## src/rtl/apb_pkg.sv

```systemverilog
// Shared types for the APB master bridge: FSM states, debug response codes and
// the slave-index width helper.
package apb_pkg;

  typedef enum logic [1:0] {
    IDLE   = 2'd0,
    SETUP  = 2'd1,
    ACCESS = 2'd2,
    DERR   = 2'd3
  } apb_state_e;

  typedef enum logic [1:0] {
    RSP_OK      = 2'd0,
    RSP_SLVERR  = 2'd1,
    RSP_DECERR  = 2'd2,
    RSP_TIMEOUT = 2'd3
  } apb_rsp_e;

  function automatic int sel_width(input int num_slaves);
    return (num_slaves <= 1) ? 1 : $clog2(num_slaves);
  endfunction

endpackage

```

## src/rtl/apb_addr_decode.sv

```systemverilog
// Combinational slave decoder: slave index taken from addr[SLV_LSB +: SEL_W],
// one-hot select, and a flag for indices with no slave behind them.
module apb_addr_decode
  import apb_pkg::*;
#(
  parameter int ADDR_W     = 32,
  parameter int NUM_SLAVES = 4,
  parameter int SLV_LSB    = 12,
  parameter int SEL_W      = sel_width(NUM_SLAVES)
) (
  input  logic [ADDR_W-1:0]     i_addr,
  output logic [SEL_W-1:0]      o_index,
  output logic [NUM_SLAVES-1:0] o_sel,
  output logic                  o_decode_err
);

  logic w_unused_addr;
  assign w_unused_addr = ^i_addr;

  always_comb begin
    o_index = i_addr[SLV_LSB +: SEL_W];
    o_sel   = '0;
    for (int i = 0; i < NUM_SLAVES; i++) begin
      if (o_index == SEL_W'(i)) o_sel[i] = 1'b1;
    end
    o_decode_err = ({1'b0, o_index} >= (SEL_W + 1)'(NUM_SLAVES));
  end

endmodule

```

## src/rtl/apb_master_bridge.sv

```systemverilog
// Single-beat valid/ready to APB master bridge with address decode to NUM_SLAVES.
// Optional ACCESS-phase timeout is enabled by defining APB_TIMEOUT_EN.
module apb_master_bridge
  import apb_pkg::*;
#(
  parameter int ADDR_W         = 32,
  parameter int DATA_W         = 32,
  parameter int NUM_SLAVES     = 4,
  parameter int SLV_LSB        = 12,
  parameter int TIMEOUT_CYCLES = 16
) (
  input  logic                           PCLK,
  input  logic                           PRESETn,
  // Request: accepted at an edge where req_valid && req_ready; fields must be
  // held while req_valid=1 and req_ready=0. Response is a one-cycle rsp_valid.
  input  logic                           req_valid,
  output logic                           req_ready,
  input  logic [ADDR_W-1:0]              req_addr,
  input  logic                           req_write,
  input  logic [DATA_W-1:0]              req_wdata,
  input  logic [DATA_W/8-1:0]            req_strb,
  output logic                           rsp_valid,
  output logic [DATA_W-1:0]              rsp_rdata,
  output logic                           rsp_err,
  output logic [NUM_SLAVES-1:0]          PSEL,
  output logic                           PENABLE,
  output logic [ADDR_W-1:0]              PADDR,
  output logic                           PWRITE,
  output logic [DATA_W-1:0]              PWDATA,
  output logic [DATA_W/8-1:0]            PSTRB,
  input  logic [NUM_SLAVES*DATA_W-1:0]   PRDATA,
  input  logic [NUM_SLAVES-1:0]          PREADY,
  input  logic [NUM_SLAVES-1:0]          PSLVERR,
  output apb_state_e                     o_dbg_state,
  output apb_rsp_e                       o_dbg_rsp_code
);

  localparam int SEL_W  = sel_width(NUM_SLAVES);
  localparam int STRB_W = DATA_W / 8;

  apb_state_e              r_state, w_state_nxt;
  logic                    r_req_ready, w_req_ready_nxt;
  logic [NUM_SLAVES-1:0]   r_psel, w_psel_nxt;
  logic                    r_penable, w_penable_nxt;
  logic [ADDR_W-1:0]       r_paddr, w_paddr_nxt;
  logic                    r_pwrite, w_pwrite_nxt;
  logic [DATA_W-1:0]       r_pwdata, w_pwdata_nxt;
  logic [STRB_W-1:0]       r_pstrb, w_pstrb_nxt;
  logic [SEL_W-1:0]        r_idx, w_idx_nxt;
  logic                    r_rsp_valid, w_rsp_valid_nxt;
  logic [DATA_W-1:0]       r_rsp_rdata, w_rsp_rdata_nxt;
  logic                    r_rsp_err, w_rsp_err_nxt;
  apb_rsp_e                r_rsp_code, w_rsp_code_nxt;

  logic [SEL_W-1:0]        w_dec_idx;
  logic [NUM_SLAVES-1:0]   w_dec_sel;
  logic                    w_dec_err;
  logic                    w_pready_sel;
  logic                    w_pslverr_sel;
  logic [DATA_W-1:0]       w_prdata_sel;

`ifdef APB_TIMEOUT_EN
  localparam int CNT_W = $clog2(TIMEOUT_CYCLES + 1);
  logic [CNT_W-1:0]        r_wait_cnt, w_wait_cnt_nxt;
`else
  logic w_unused_timeout;
  assign w_unused_timeout = (TIMEOUT_CYCLES > 0);
`endif

  apb_addr_decode #(
    .ADDR_W    (ADDR_W),
    .NUM_SLAVES(NUM_SLAVES),
    .SLV_LSB   (SLV_LSB),
    .SEL_W     (SEL_W)
  ) u_decode (
    .i_addr      (req_addr),
    .o_index     (w_dec_idx),
    .o_sel       (w_dec_sel),
    .o_decode_err(w_dec_err)
  );

  // Only the latched slave's PREADY/PSLVERR/PRDATA are ever looked at.
  always_comb begin
    w_pready_sel  = 1'b0;
    w_pslverr_sel = 1'b0;
    w_prdata_sel  = '0;
    for (int i = 0; i < NUM_SLAVES; i++) begin
      if (r_idx == SEL_W'(i)) begin
        w_pready_sel  = PREADY[i];
        w_pslverr_sel = PSLVERR[i];
        w_prdata_sel  = PRDATA[i*DATA_W +: DATA_W];
      end
    end
  end

  always_comb begin
    w_state_nxt     = r_state;
    w_req_ready_nxt = r_req_ready;
    w_psel_nxt      = r_psel;
    w_penable_nxt   = r_penable;
    w_paddr_nxt     = r_paddr;
    w_pwrite_nxt    = r_pwrite;
    w_pwdata_nxt    = r_pwdata;
    w_pstrb_nxt     = r_pstrb;
    w_idx_nxt       = r_idx;
    w_rsp_valid_nxt = 1'b0;
    w_rsp_rdata_nxt = '0;
    w_rsp_err_nxt   = 1'b0;
    w_rsp_code_nxt  = r_rsp_code;
`ifdef APB_TIMEOUT_EN
    w_wait_cnt_nxt  = r_wait_cnt;
`endif
    case (r_state)
      IDLE: begin
        w_req_ready_nxt = 1'b1;
        if (req_valid && r_req_ready) begin
          w_req_ready_nxt = 1'b0;
          if (w_dec_err) begin
            w_state_nxt = DERR;
          end else begin
            w_state_nxt   = SETUP;
            w_psel_nxt    = w_dec_sel;
            w_penable_nxt = 1'b0;
            w_paddr_nxt   = req_addr;
            w_pwrite_nxt  = req_write;
            w_pwdata_nxt  = req_wdata;
            w_pstrb_nxt   = req_write ? req_strb : '0;
            w_idx_nxt     = w_dec_idx;
          end
        end
      end
      SETUP: begin
        w_state_nxt   = ACCESS;
        w_penable_nxt = 1'b1;
`ifdef APB_TIMEOUT_EN
        w_wait_cnt_nxt = '0;
`endif
      end
      ACCESS: begin
        // PREADY is checked first so it wins over a coincident terminal count.
        if (w_pready_sel) begin
          w_state_nxt     = IDLE;
          w_req_ready_nxt = 1'b1;
          w_psel_nxt      = '0;
          w_penable_nxt   = 1'b0;
          w_rsp_valid_nxt = 1'b1;
          w_rsp_rdata_nxt = r_pwrite ? '0 : w_prdata_sel;
          w_rsp_err_nxt   = w_pslverr_sel;
          w_rsp_code_nxt  = w_pslverr_sel ? RSP_SLVERR : RSP_OK;
`ifdef APB_TIMEOUT_EN
        end else if (r_wait_cnt == CNT_W'(TIMEOUT_CYCLES - 1)) begin
          w_state_nxt     = IDLE;
          w_req_ready_nxt = 1'b1;
          w_psel_nxt      = '0;
          w_penable_nxt   = 1'b0;
          w_rsp_valid_nxt = 1'b1;
          w_rsp_err_nxt   = 1'b1;
          w_rsp_code_nxt  = RSP_TIMEOUT;
        end else begin
          w_wait_cnt_nxt = r_wait_cnt + 1'b1;
`endif
        end
      end
      DERR: begin
        w_state_nxt     = IDLE;
        w_req_ready_nxt = 1'b1;
        w_rsp_valid_nxt = 1'b1;
        w_rsp_err_nxt   = 1'b1;
        w_rsp_code_nxt  = RSP_DECERR;
      end
      default: w_state_nxt = IDLE;
    endcase
  end

  always_ff @(posedge PCLK or negedge PRESETn) begin
    if (!PRESETn) begin
      r_state     <= IDLE;
      r_req_ready <= 1'b0;
      r_psel      <= '0;
      r_penable   <= 1'b0;
      r_paddr     <= '0;
      r_pwrite    <= 1'b0;
      r_pwdata    <= '0;
      r_pstrb     <= '0;
      r_idx       <= '0;
      r_rsp_valid <= 1'b0;
      r_rsp_rdata <= '0;
      r_rsp_err   <= 1'b0;
      r_rsp_code  <= RSP_OK;
`ifdef APB_TIMEOUT_EN
      r_wait_cnt  <= '0;
`endif
    end else begin
      r_state     <= w_state_nxt;
      r_req_ready <= w_req_ready_nxt;
      r_psel      <= w_psel_nxt;
      r_penable   <= w_penable_nxt;
      r_paddr     <= w_paddr_nxt;
      r_pwrite    <= w_pwrite_nxt;
      r_pwdata    <= w_pwdata_nxt;
      r_pstrb     <= w_pstrb_nxt;
      r_idx       <= w_idx_nxt;
      r_rsp_valid <= w_rsp_valid_nxt;
      r_rsp_rdata <= w_rsp_rdata_nxt;
      r_rsp_err   <= w_rsp_err_nxt;
      r_rsp_code  <= w_rsp_code_nxt;
`ifdef APB_TIMEOUT_EN
      r_wait_cnt  <= w_wait_cnt_nxt;
`endif
    end
  end

  assign req_ready      = r_req_ready;
  assign rsp_valid      = r_rsp_valid;
  assign rsp_rdata      = r_rsp_rdata;
  assign rsp_err        = r_rsp_err;
  assign PSEL           = r_psel;
  assign PENABLE        = r_penable;
  assign PADDR          = r_paddr;
  assign PWRITE         = r_pwrite;
  assign PWDATA         = r_pwdata;
  assign PSTRB          = r_pstrb;
  assign o_dbg_state    = r_state;
  assign o_dbg_rsp_code = r_rsp_code;

endmodule

```

## config.mk

```make
export PLATFORM = ihp-sg13g2
export DESIGN_NAME = apb_master_bridge
export DESIGN_NICKNAME = d
export VERILOG_FILES = /design/src/rtl/apb_pkg.sv /design/src/rtl/apb_addr_decode.sv /design/src/rtl/apb_master_bridge.sv
export SDC_FILE = /design/constraint.sdc
export NUM_CORES = 1
export LEC_CHECK = 0
export BUFFER_PORTS_ARGS = -buffer_cell sg13g2_buf_1
export CAP_MARGIN = 10
export CORE_MARGIN = 20
export CORE_UTILIZATION = 33
export CTS_CLUSTER_SIZE = 4
export DETAILED_ROUTE_END_ITERATION = 8
export PLACE_DENSITY = 0.69
export REMOVE_ABC_BUFFERS = 1
export SLEW_MARGIN = 40
export SYNTH_ARGS = -nofsm -noshare
export SYNTH_HDL_FRONTEND = slang
export SYNTH_SLANG_ARGS = --single-unit
```

## constraint.sdc

```tcl
create_clock -name PCLK -period 1.2 [get_ports PCLK]
set_input_delay 0.18 -clock PCLK [delete_from_list [all_inputs] [get_ports PCLK]]
set_output_delay 0.18 -clock PCLK [all_outputs]
set_load 0.01 [all_outputs]
```

### Word-level counts from Yosys, hierarchy flattened

Index checks and enable logic that the tools add are counted.

* output and inout port bits: 113
* bits in registers: 115

* reductions and logical operators: 14
* equal/unequal tests: 11
* muxes and demuxes: 39

Operator list (count)
* 32-bit two-way mux: 7
* 1-bit two-way mux: 19
* 2-bit equality test (second input constant): 6
* 4-bit two-way mux: 3
* 2-bit one-hot mux with 4 select lines: 1
* 4-bit one-hot mux with 2 select lines: 1
* 2-bit AND reduction: 4
* 2-bit by 1-bit equality test with 1-bit output (second input constant): 3
* 2-bit logical NOT: 3
* 2-bit two-way mux: 3
* 1-bit one-hot mux with 3 select lines: 2
* 3-bit AND reduction: 2
* 3-bit nonzero test: 2
* 2-bit inequality test (second input constant): 2
* 1-bit one-hot mux with 2 select lines: 2
* 2-bit one-hot mux with 2 select lines: 1
* 2-bit nonzero test: 2
* 1-bit logical AND: 1

### Logic depth before layout (Yosys ltp)

Gate-level depths: netlist of the first run.

* word-level depth: 8
* gate-level depth with buffers: 7
* mapped depth without buffers: 3

### Modules after synthesis

A second synthesis of the first run with hierarchy kept.

* cells, all modules: 328
* area total of the unflattened synthesis: 9442.1 µm²

Modules (own cells, without submodules)
* apb_master_bridge: sequential area each 5633.7 µm², times used 1, area an instance 9378.6 µm², cells an instance 320
* apb_addr_decode: sequential area each 0.0 µm², times used 1, area an instance 63.5 µm², cells an instance 8

### Worst setup path after synthesis of the first run

OpenSTA, ideal clock, no wires.

* path type: reg-to-reg
* start point: register, netlist name PADDR[12]
* end point: register r_rsp_rdata[21] (netlist: rsp_rdata[21])
* clock period less this slack: 1043 ps
* cell stages (with the launch flop): 5
* data arrival time: 925 ps
* library setup time: 118 ps
* data required time: 1082 ps
* path buffers: 2
* path slack: 157 ps
* cells stage by stage: dfrbpq_1 > buf_16 > buf_1 > mux4_1 > nor2b_2

RTL lines
* to (signal assigned): line apb_master_bridge.sv:204 `r_rsp_rdata <= w_rsp_rdata_nxt;`
* to (decl): line apb_master_bridge.sv:51 `logic [DATA_W-1:0] r_rsp_rdata, w_rsp_rdata_nxt;`

### Worst setup path in the final report of the first run

* start point: register r_paddr[12] (netlist: PADDR[12])
* end point: output PADDR[12]

RTL lines
* from (decl): line apb_master_bridge.sv:45 `logic [ADDR_W-1:0] r_paddr, w_paddr_nxt;`
* from (signal assigned): line apb_master_bridge.sv:198 `r_paddr <= w_paddr_nxt;`
* to (decl): line apb_master_bridge.sv:27 `output logic [ADDR_W-1:0] PADDR,`

No word-level cell between the ends.

==> results of run 1 <==
[power by group through the flow]
stage               clock network, µW  registers, µW  logic [µW]
floorplan                           0           8160        3290
finish                           5490           7660        5520
global placement                    0           7620        5370
global route                     5770           7770        5880
CTS                              5560           7650        5530
detailed placement                  0           7670        5440
[placed cells by master (no fill, tap or decap), drive strengths merged]
cell         netlist  layout
buf               23     433
inv                5      20
nor4               2       2
a22oi              1       1
nor2b             37      37
dfrbpq           113     113
a221oi             1       1
mux2              69      69
nand3              1       1
o21ai              4       4
and2               4       4
nand2b             7       7
nor2               1       1
nand3b             1       1
dlygate4sd3        0      31
a21o               5       5
a21oi              3       3
and4               2       2
mux4              34      34
[per-stage QoR]
stage	utilization, %	total power [µW]
5_1_grt	51.5	19400
2_1_floorplan	-	11400
3_5_place_dp	43.8	13100
4_1_cts	51.0	18700
3_3_place_gp	43.8	13000
6_report	51.5	18700
[critical path, cell delays in order (launching register included)]
cell	delay, ps
dfrbpq_1	220
buf_4	150
buf_2	120
buf_1	100
[state kept, by name (all words and copies together) (netlist names)]
name and flops:
PENABLE 1, PADDR 32, rsp_rdata 32, rsp_err 1, PSTRB 4, PWRITE 1, o_dbg_state 2, req_ready 1
PWDATA 32, PSEL 4, o_dbg_rsp_code 2, rsp_valid 1
[cell families after synthesis]
logic type | Yosys count | synth area share, %
AOI/OAI and AO/OA | 14 | 1.63
buffers and inverters | 28 | 5.00
DFF | 113 | 59.4
and+or+nand+nor | 55 | 6.69
muxes | 103 | 27.3
[timing repair]
item                       4_1_cts  5_1_grt
setup endpoints to repair        1        6
hold buffers                    22        9
resized for setup                1        3
setup buffers                    0        0
hold endpoints to repair        22        9
cloned                           0        0
[cell usage after synthesis]
library cell  instances
dfrbpq_1            113
mux2_1               69
mux4_1               34
nor2b_2              30
buf_8                13
nand2b_1              7
nor2b_1               7
a21o_1                5
inv_1                 5
and2_1                4
buf_2                 4
o21ai_1               4
a21oi_1               3
buf_1                 3
and4_1                2
buf_4                 2
nor4_1                2
a221oi_1              1
a22oi_1               1
buf_16                1
nand3_1               1
nand3b_1              1
nor2_1                1
[path summary, 6_finish.rpt]
check,start,slack (ps),depth (start not counted),to
worst max-delay path,PADDR[12],80,3,PADDR[12]
worst min-delay path,req_addr[19],20,2,PADDR[19]
worst max register to register,o_dbg_state[1],90,5,PWDATA[31]
worst min register to register,PSEL[1],310,1,PSEL[1]
max in group asynchronous,PRESETn,660,4,PADDR[8]
min in group asynchronous,PRESETn,100,1,PWDATA[20]
[final cells by class]
class                      count  area (µm²)  area share, %
clock buffer                  49        1500           10.7
timing repair buffer         415        3560           25.3
clock inverter                15        81.6          0.582
multi-input combinational    172        3320           23.7
sequential                   113        5540           39.5
inverter                       5        27.2          0.194
[metal layers]
metal / up-vias / routed length [µm]
Metal1: 2185 / -
Metal5: - / 0
Metal4: 0 / 394
Metal2: 1971 / 13900
Metal3: 58 / 13000
==> summary.md, run 1 <==
| Metric | Value |
|---|---|
| Outcome | `finished, violations left` |
| Failing checks | `max-fanout violations` |
| Top-area cell type share of the netlist area | `59.4%` |
| RSZ-0062 raised after global routing | `false` |
| Synth area leaders | `dfrbpq_1 59%, mux4_1 14%, mux2_1 13%` |
| Layout Nets | `between 900 and 1k` |
| Ports | `roughly 320` |
| Comb power frac | `29.6%` |
| Max-cap viol count | `0` |
| Yosys reg bits | `between 100 and 150` |
| Grt total ovfl | `0` |
| Routed Antenna Nets | `0` |
| P per Cell Area | `approximately 1300 nW/µm²` |
| WL final | `between 20000 and 30000 µm` |
| Row count | `between 40 and 50` |
| Port bufs | `between 300 and 400` |
| Max-slew headroom | `between 90 and 100%` |
| Via density | `between 5 and 6` |
| Seq/Total Area, Yosys | `59.4%` |
| Drt initial violations | `around 160` |
| Arr. time, crit path | `~940 ps` |
| GPL Wtd Cong | `0.670` |
| Number of well taps | `0` |
| Setup crit end kind | `output pin` |
| Endpoints failing hold | `0` |
| Net Switching | `4180 µW` |
| Cts bufs inserted | `around 50` |
| Design internal power | `14500 µW` |
| Initial antenna violation count | `0` |
| Tcrit/Tclk final | `93.7%` |
| Dpl cells | `between 600 and 700` |
| CTS Buffer Depth | `3` |
| Dpl cell area | `11900 µm²` |
| Pins over their fanout limit | `1` |
| Largest net degree at the start of global routing | `17` |
| Clock skew after layout | `6.18 ps` |
| Req. time, crit path | `a little over 1000 ps` |
| CP Class | `flip-flop to output pin` |
| Leakage | `roughly 0.95 µW` |
| Metal4 Usage GRT | `less than 1%` |
| Dpl hpwl | `about 22000 µm` |
| Die X | `~210 µm` |
| Gr usage total | `8.13%` |
| Sequential Power Share | `about two fifths` |
| Setup violations, final | `0` |
| Mapped Area | `roughly 9300 µm²` |
| Hold/Removal Path Class | `input port to flip-flop` |
| Fmax achieved | `between 800 and 900 MHz` |
| Clock share of power | `between 20 and 30%` |
| CTS clk-pin slew, worst paths | `roughly 20 ps` |
| TritonCTS clock tree | `done` |
| Post-Synthesis Cells | `313` |
| Setup TNS | `0 ps` |
| DR WL/cell | `approximately 36 µm` |
| Number of diodes | `0` |
| Worst setup margin | `roughly 75 ps` |
| TritonRoute pass-1 iters | `4` |
| Vias | `4214` |
| Post-placement setup slack | `66.4 ps` |
| Finished Layout Cells | `roughly 770` |
| CTS Root Cell | `buf_8` |
| First-pass GRT wire length | `about 38000 µm` |
| Final Cell Area | `14000 µm²` |
| Grt Metal3 use | `a little over an eighth` |
| Final Critical Period | `approximately 1100 ps` |
| Worst Hold Slack | `between 15 and 20 ps` |
| Share of layout cells above drive strength 1 | `14.2%` |
| Vias in the first global route | `around 4.8k` |
| Critical Path Start Type | `flip-flop` |
| Synth cell types | `23` |
| Synth area leader | `dfrbpq_1` |
| CTS Sinks | `about 110` |
| Critical-path maximum fanout | `8` |
| # fillers | `~1.5k` |
| Starting Density | `34.3%` |
| Worst-Margin Slew | `around 220 ps` |
| H-tree lvl count | `5` |
| Clk Latency, worst-skew pair | `~360 ps` |
| CORE AREA | `approximately 27000 µm²` |
| Layout area overhead | `50.4%` |
| Max VDD drop | `about 9.2 mV` |
| Die area | `between 40000 and 50000 µm²` |
| Metal2 usage | `a little under a fifth` |
| Residual DRC | `0` |
| Grt peak-use layer | `Metal2` |
| Die H | `between 200 and 250 µm` |
| Pins Over Slew Limit | `0` |
| Net Sw Frac | `22.4%` |
| Syn avg cell area | `between 20 and 30 µm²` |
| Ys Warns | `1` |
Note: power is estimated with default switching activity, not from simulation.
==> run 2: changes to the inputs <==
Settings changed: CORE_UTILIZATION 33 to 46, PLACE_DENSITY 0.69 to 0.89.
==> summary.md, run 2 (synthesized netlist as in run 1, its figures left out) <==
| Metric | Value |
|---|---|
| Die H | `182 µm` |
| Dpl cell area | `11900 µm²` |
| Worst setup margin | `41.1 ps` |
| Dpl hpwl | `roughly 22000 µm` |
| Max VDD drop | `8.47 mV` |
| Hold/Removal Path Class | `input port to flip-flop` |
| Initial antenna violation count | `0` |
| Total power | `19000 µW` |
| Vias in the first global route | `approximately 4.8k` |
| Worst-Margin Slew | `around 260 ps` |
| H-tree lvl count | `5` |
| Largest net degree at the start of global routing | `17` |
| Critical-path maximum fanout | `8` |
| WP buf/inv | `3` |
| Worst Setup SP | `PADDR[13]` |
| Pins over their fanout limit | `1` |
| Residual DRC | `0` |
| Share of layout cells above drive strength 1 | `between 10% and 20%` |
| Port bufs | `320` |
| Die X | `about 180 µm` |
| Worst flop-to-flop path endpoint | `PADDR[28]` |
| Metal2 WL | `between 15000 and 20000 µm` |
| Postcts setup bufs | `0` |
| First-pass GRT wire length | `39800 µm` |
| Gr usage total | `10.9%` |
| Layout area overhead | `53.4%` |
| Origin of the critical flop-to-flop path | `req_ready` |
| Number of diodes | `0` |
| TritonRoute pass-1 iters | `4` |
| Endpoints failing hold | `0` |
| Most frequent cells in the layout | `360 x buf_1, 113 x dfrbpq_1, 69 x mux2_1, 48 x dlygate4sd3_1, 46 x buf_8` |
| Pins Over Slew Limit | `0` |
| Post-placement setup slack | `about 55 ps` |
| CP cell instances | `buf_8 > buf_1 > buf_1` |
| CORE AREA | `19300 µm²` |
| Starting Density | `between 40 and 50%` |
| Grt total ovfl | `0` |
| Ports | `321` |
| Cts bufs inserted | `a little under 50` |
| P per Cell Area | `~1300 nW/µm²` |
| Drt initial violations | `a little under 300` |
| Reg2Reg Depth | `6` |
| CP Class | `flip-flop to output pin` |
| WL final | `29700 µm` |
| Max-cap viol count | `0` |
| Crit path depth | `3` |
| Routed wl Metal4 | `between 1500 and 2000 µm` |
| GPL Wtd Cong | `roughly 0.7` |
| DR WL/cell | `about 38 µm` |
| Clock skew after layout | `19.3 ps` |
| Internal reg-to-reg setup slack | `around 80 ps` |
| Failing checks | `max-fanout violations` |
| Tcrit/Tclk final | `between 90% and 100%` |
| Row count | `36` |
| Vias | `4646` |
| CTS Sinks | `113` |
| Routed Antenna Nets | `0` |
| Most common cell after layout, fill and taps aside | `buf_1` |
| Leakage | `around 0.47 µW` |
| Outcome | `finished, violations left` |
| HP Start | `req_wdata[12]` |
| # fillers | `roughly 700` |
| TritonCTS clock tree | `done` |
| CTS Buffer Depth | `3` |
| CTS Root Cell | `buf_8` |
| Clk Latency, worst-skew pair | `between 300 and 400 ps` |
| Slowest cell on crit path | `dfrbpq_1` |
| Via density | `roughly 6` |
| Setup crit end kind | `output pin` |
| Dpl cells | `approximately 680` |
| Critical Path Start Type | `flip-flop` |
| Setup violations, final | `0` |
| CTS clk-pin slew, worst paths | `about 20 ps` |
| Arr. time, crit path | `a little under 1000 ps` |
| Delay-heaviest family, CP | `buffers and inverters` |
| Layout Nets | `982` |
| Worst path max stage delay | `about 220 ps` |
| Cell mode on critical path | `buf_1` |
| Final Cell Area | `about 14000 µm²` |
| Final Critical Period | `1160 ps` |
| Number of well taps | `0` |
| Fmax achieved | `863 MHz` |
| Max-slew headroom | `89.8%` |
| Die area | `around 33000 µm²` |
| Finished Layout Cells | `just under 800` |
| Req. time, crit path | `1020 ps` |
| CP endpoint | `PADDR[13]` |
| Metal3 routed WL | `~13000 µm` |
==> run 2: cell types whose count changed in the layout (fill, tap and decap cells not counted) <==
| cell | change |
|---|---|
| buf_4 | -2 |
| nor2b_2 | +1 |
| nor2b_1 | -1 |
| nor2_2 | +1 |
| dlygate4sd3_1 | +17 |
| dfrbpq_2 | -1 |
| dfrbpq_1 | +1 |
| nor2_1 | -1 |
| buf_2 | -2 |
| buf_1 | +5 |
==> run 2: area by class of cell <==
| type | instances | area [µm²] | share of cell area (%) |
|---|---|---|---|
| sequential | 113 | 5540 | 38.7 |
| timing repair buffer | 433 | 3820 | 26.7 |
| multi-input combinational | 172 | 3330 | 23.3 |
| clock buffer | 49 | 1500 | 10.5 |
| clock inverter | 15 | 81.6 | 0.571 |
| inverter | 5 | 27.2 | 0.190 |
==> run 2: metrics by stage <==
stage          TNS, ps  util (%)  hold WS [ps]
4_1_cts              0      71.6         0.602
2_1_floorplan  -188090         -           277
5_1_grt          -2.11      74.0         -7.57
6_report             0      74.0          15.4
3_5_place_dp         0      61.6           300
3_3_place_gp         0      61.6           298
==> run 2: repair_timing <==
| item | 4_1_cts | 5_1_grt |
|---|---|---|
| setup endpoints to repair | 1 | 35 |
| hold endpoints to repair | 21 | 27 |
| hold buffers | 21 | 27 |
| resized for setup | 1 | 3 |
| pin swaps | 0 | 0 |
==> run 2: worst min-delay path by stage <==
stage,end,depth (start not counted),slack [ps]
after floorplan,PADDR[0],0,280
after global placement,req_ready,2,300
after detailed placement,PSEL[3],1,300
after CTS,PADDR[25],2,0.6
after global routing,PWDATA[29],2,-8
final,PWDATA[12],2,20
==> run 2: where the power goes <==
group          switching (µW)  internal [µW]
logic                    2260           3400
registers                 570           7130
clock network            1650           3980
==> run 2: metal layers <==
layer	track usage (%)	vias up	part of all wire, %
Metal1	-	2211	-
Metal2	27.0	2213	51
Metal3	17.1	210	44
Metal4	0.889	12	5.4
Metal5	0	-	0.28
==> run 3: changes to the inputs <==
Settings changed: CTS_CLUSTER_DIAMETER from default to 200, SYNTH_HIERARCHICAL from default to 1.
==> summary.md, run 3 <==
| Metric | Value |
|---|---|
| Clock share of power | `about 30%` |
| Top_reg_cell synth | `dfrbpq_1` |
| Mapped Area | `roughly 9400 µm²` |
| Die X | `183 µm` |
| Tcrit/Tclk final | `around 94%` |
| Dpl cell area | `12000 µm²` |
| Area occupied by registers | `between 5000 and 6000 µm²` |
| Residual DRC | `0` |
| Port bufs | `320` |
| Starting Density | `47.2%` |
| Routed Antenna Nets | `0` |
| Vias | `approximately 4.3k` |
| Net Switching | `between 4000 and 5000 µW` |
| Layout area overhead | `46.3%` |
| Number of diodes | `0` |
| Drt initial violations | `a little over 200` |
| Ys Warns | `4` |
| Total power | `~19000 µW` |
| Hold/Removal Path Class | `input port to flip-flop` |
| Via density | `between 5 and 6` |
| Fmax achieved | `approximately 890 MHz` |
| Multi-input gate area | `3330 µm²` |
| Share of layout cells above drive strength 1 | `14.6%` |
| Setup violations, final | `0` |
| Max-cap viol count | `0` |
| Worst Hold Slack | `approximately 14 ps` |
| Leakage | `between 0.5 and 0.6 µW` |
| Initial antenna violation count | `0` |
| CORE AREA | `approximately 20000 µm²` |
| Die H | `about 180 µm` |
| Design internal power | `between 10000 and 15000 µW` |
| Net Sw Frac | `between 20% and 30%` |
| Setup crit end kind | `flip-flop` |
| Yosys reg bits | `roughly 120` |
| Final Critical Period | `roughly 1100 ps` |
| Comb power frac | `28.2%` |
| H-tree lvl count | `5` |
| Seq/Total Area, Yosys | `just under 60%` |
| Clk Latency, worst-skew pair | `roughly 360 ps` |
| Pins Over Slew Limit | `0` |
| Endpoints failing hold | `0` |
| Arr. time, crit path | `around 1400 ps` |
| Critical-path maximum fanout | `8` |
| Layout Nets | `between 900 and 1k` |
| Most frequent cells in the layout | `348 x buf_1, 115 x dfrbpq_1, 67 x mux2_1, 43 x buf_8, 34 x mux4_1` |
| Final Cell Area | `13800 µm²` |
| Largest net degree at the start of global routing | `17` |
| Grt total ovfl | `0` |
| Top cells by count, synth | `115 x dfrbpq_1, 67 x mux2_1, 34 x mux4_1` |
| Worst-Margin Slew | `251 ps` |
| TritonCTS clock tree | `done` |
| Dpl hpwl | `21500 µm` |
| First-pass GRT wire length | `about 39000 µm` |
| Syn avg cell area | `~29 µm²` |
| RSZ-0062 raised after global routing | `false` |
| Cts bufs inserted | `a little under 50` |
| P per Cell Area | `~1400 nW/µm²` |
| WL final | `around 27000 µm` |
| Most common cell after layout, fill and taps aside | `buf_1` |
| TritonRoute pass-1 iters | `4` |
| CTS clk-pin slew, worst paths | `~20 ps` |
| Max-slew headroom | `~90%` |
| CTS Buffer Depth | `3` |
| Synth area leader | `dfrbpq_1` |
| CTS Root Cell | `buf_8` |
| CP Class | `flip-flop to flip-flop` |
| Top-area cell type share of the netlist area | `around three fifths` |
| Pins over their fanout limit | `1` |
| # fillers | `approximately 810` |
| Sequential Power Share | `a little over two fifths` |
| Die area | `33600 µm²` |
| DR WL/cell | `36.0 µm` |
| Gr usage total | `10.7%` |
| Critical Path Start Type | `flip-flop` |
| Row count | `37` |
| Post-placement setup slack | `-31.3 ps` |
| Failing checks | `max-fanout violations` |
| Synth cell types | `25` |
| Clock skew after layout | `around 4.4 ps` |
| Req. time, crit path | `around 1400 ps` |
| Synth area leaders | `dfrbpq_1 60%, mux4_1 14%, mux2_1 13%` |
| Top-count cell post-synth | `dfrbpq_1` |
| Outcome | `finished, violations left` |
| Post-Synthesis Cells | `328` |
| Max VDD drop | `13.3 mV` |
| CTS Sinks | `115` |
| GPL Wtd Cong | `about 0.66` |
| Vias in the first global route | `between 4k and 5k` |
| Worst setup margin | `between 70 and 80 ps` |
| Number of well taps | `0` |
| Ports | `approximately 320` |
==> run 3: changes by cell type in the layout (fill, tap and decap cells not counted), moves of 3 or more <==
cell,change
buf_1,-12
buf_2,+7
buf_8,-3
dlygate4sd3_1,-33
nand2_1,+3
nand2b_1,-7
nand3_1,+4
nor2_1,+3
o21ai_1,+6
==> run 3: final timing paths <==
| path | slack [ps] | endpoint | depth (start not counted) | from |
|---|---|---|---|---|
| max | 70 | PADDR[27] | 5 | req_ready |
| min | 10 | PADDR[1] | 2 | req_addr[1] |
| max reg2reg | 70 | PADDR[27] | 5 | req_ready |
| min reg2reg | 300 | PSTRB[2] | 2 | PSTRB[2] |
| max in group asynchronous | 620 | rsp_rdata[2] | 3 | PRESETn |
| min in group asynchronous | 290 | PWDATA[4] | 2 | PRESETn |
==> run 3: stage by stage <==
| step | std cells | setup TNS (ps) | util [%] |
|---|---|---|---|
| 2_1_floorplan | 302 | -370550 | - |
| 3_3_place_gp | 680 | 0 | 59.9 |
| 3_5_place_dp | 680 | -267 | 59.9 |
| 4_1_cts | 755 | 0 | 68.8 |
| 5_1_grt | 758 | 0 | 69.1 |
| 6_report | 758 | 0 | 69.1 |
==> run 3: logic make-up after synthesis <==
group           synth area share (%)
flops                           59.7
mux                             26.6
simple gates                    6.53
buf+inv                         4.98
compound gates                  2.15
other cells                   0.0769
==> run 3: metal layers <==
layer / track usage, % / wire (µm)
Metal3: 18.8 / 14000
Metal4: 0.659 / 780
Metal5: 0 / 2
Metal2: 23.8 / 12600
==> run 3: power by group through the flow <==
stage	logic (µW)	registers [µW]	clock network (µW)
after floorplan	3150	8480	0
after global placement	5060	7910	0
after detailed placement	5220	7930	0
after CTS	5310	7940	5570
after global routing	5680	8050	5800
final	5310	7950	5560
==> run 3: what timing repair did <==
action / 4_1_cts / 5_1_grt
endpoints found under the hold margin: 13 / 2
setup buffers: 0 / 1
setup endpoints to repair: 0 / 27
resized for setup: 0 / 5
hold buffers: 13 / 2
==> run 3: final cells by class <==
cell class	count	area share (%)
flip-flops and latches	115	40.8
multi-input cells	177	24.1
clock buffers	49	10.9
inverters	9	0.368
tie cells	1	0.0525
clock inverters	13	0.512
repair buffers	394	23.3
==> run 3: critical path, cell delays in order, from the launching register on <==
cell and delay [ps]:
dfrbpq_1 180, nand2_1 70, nor4_1 160, buf_2 200
buf_2 180, mux2_1 210
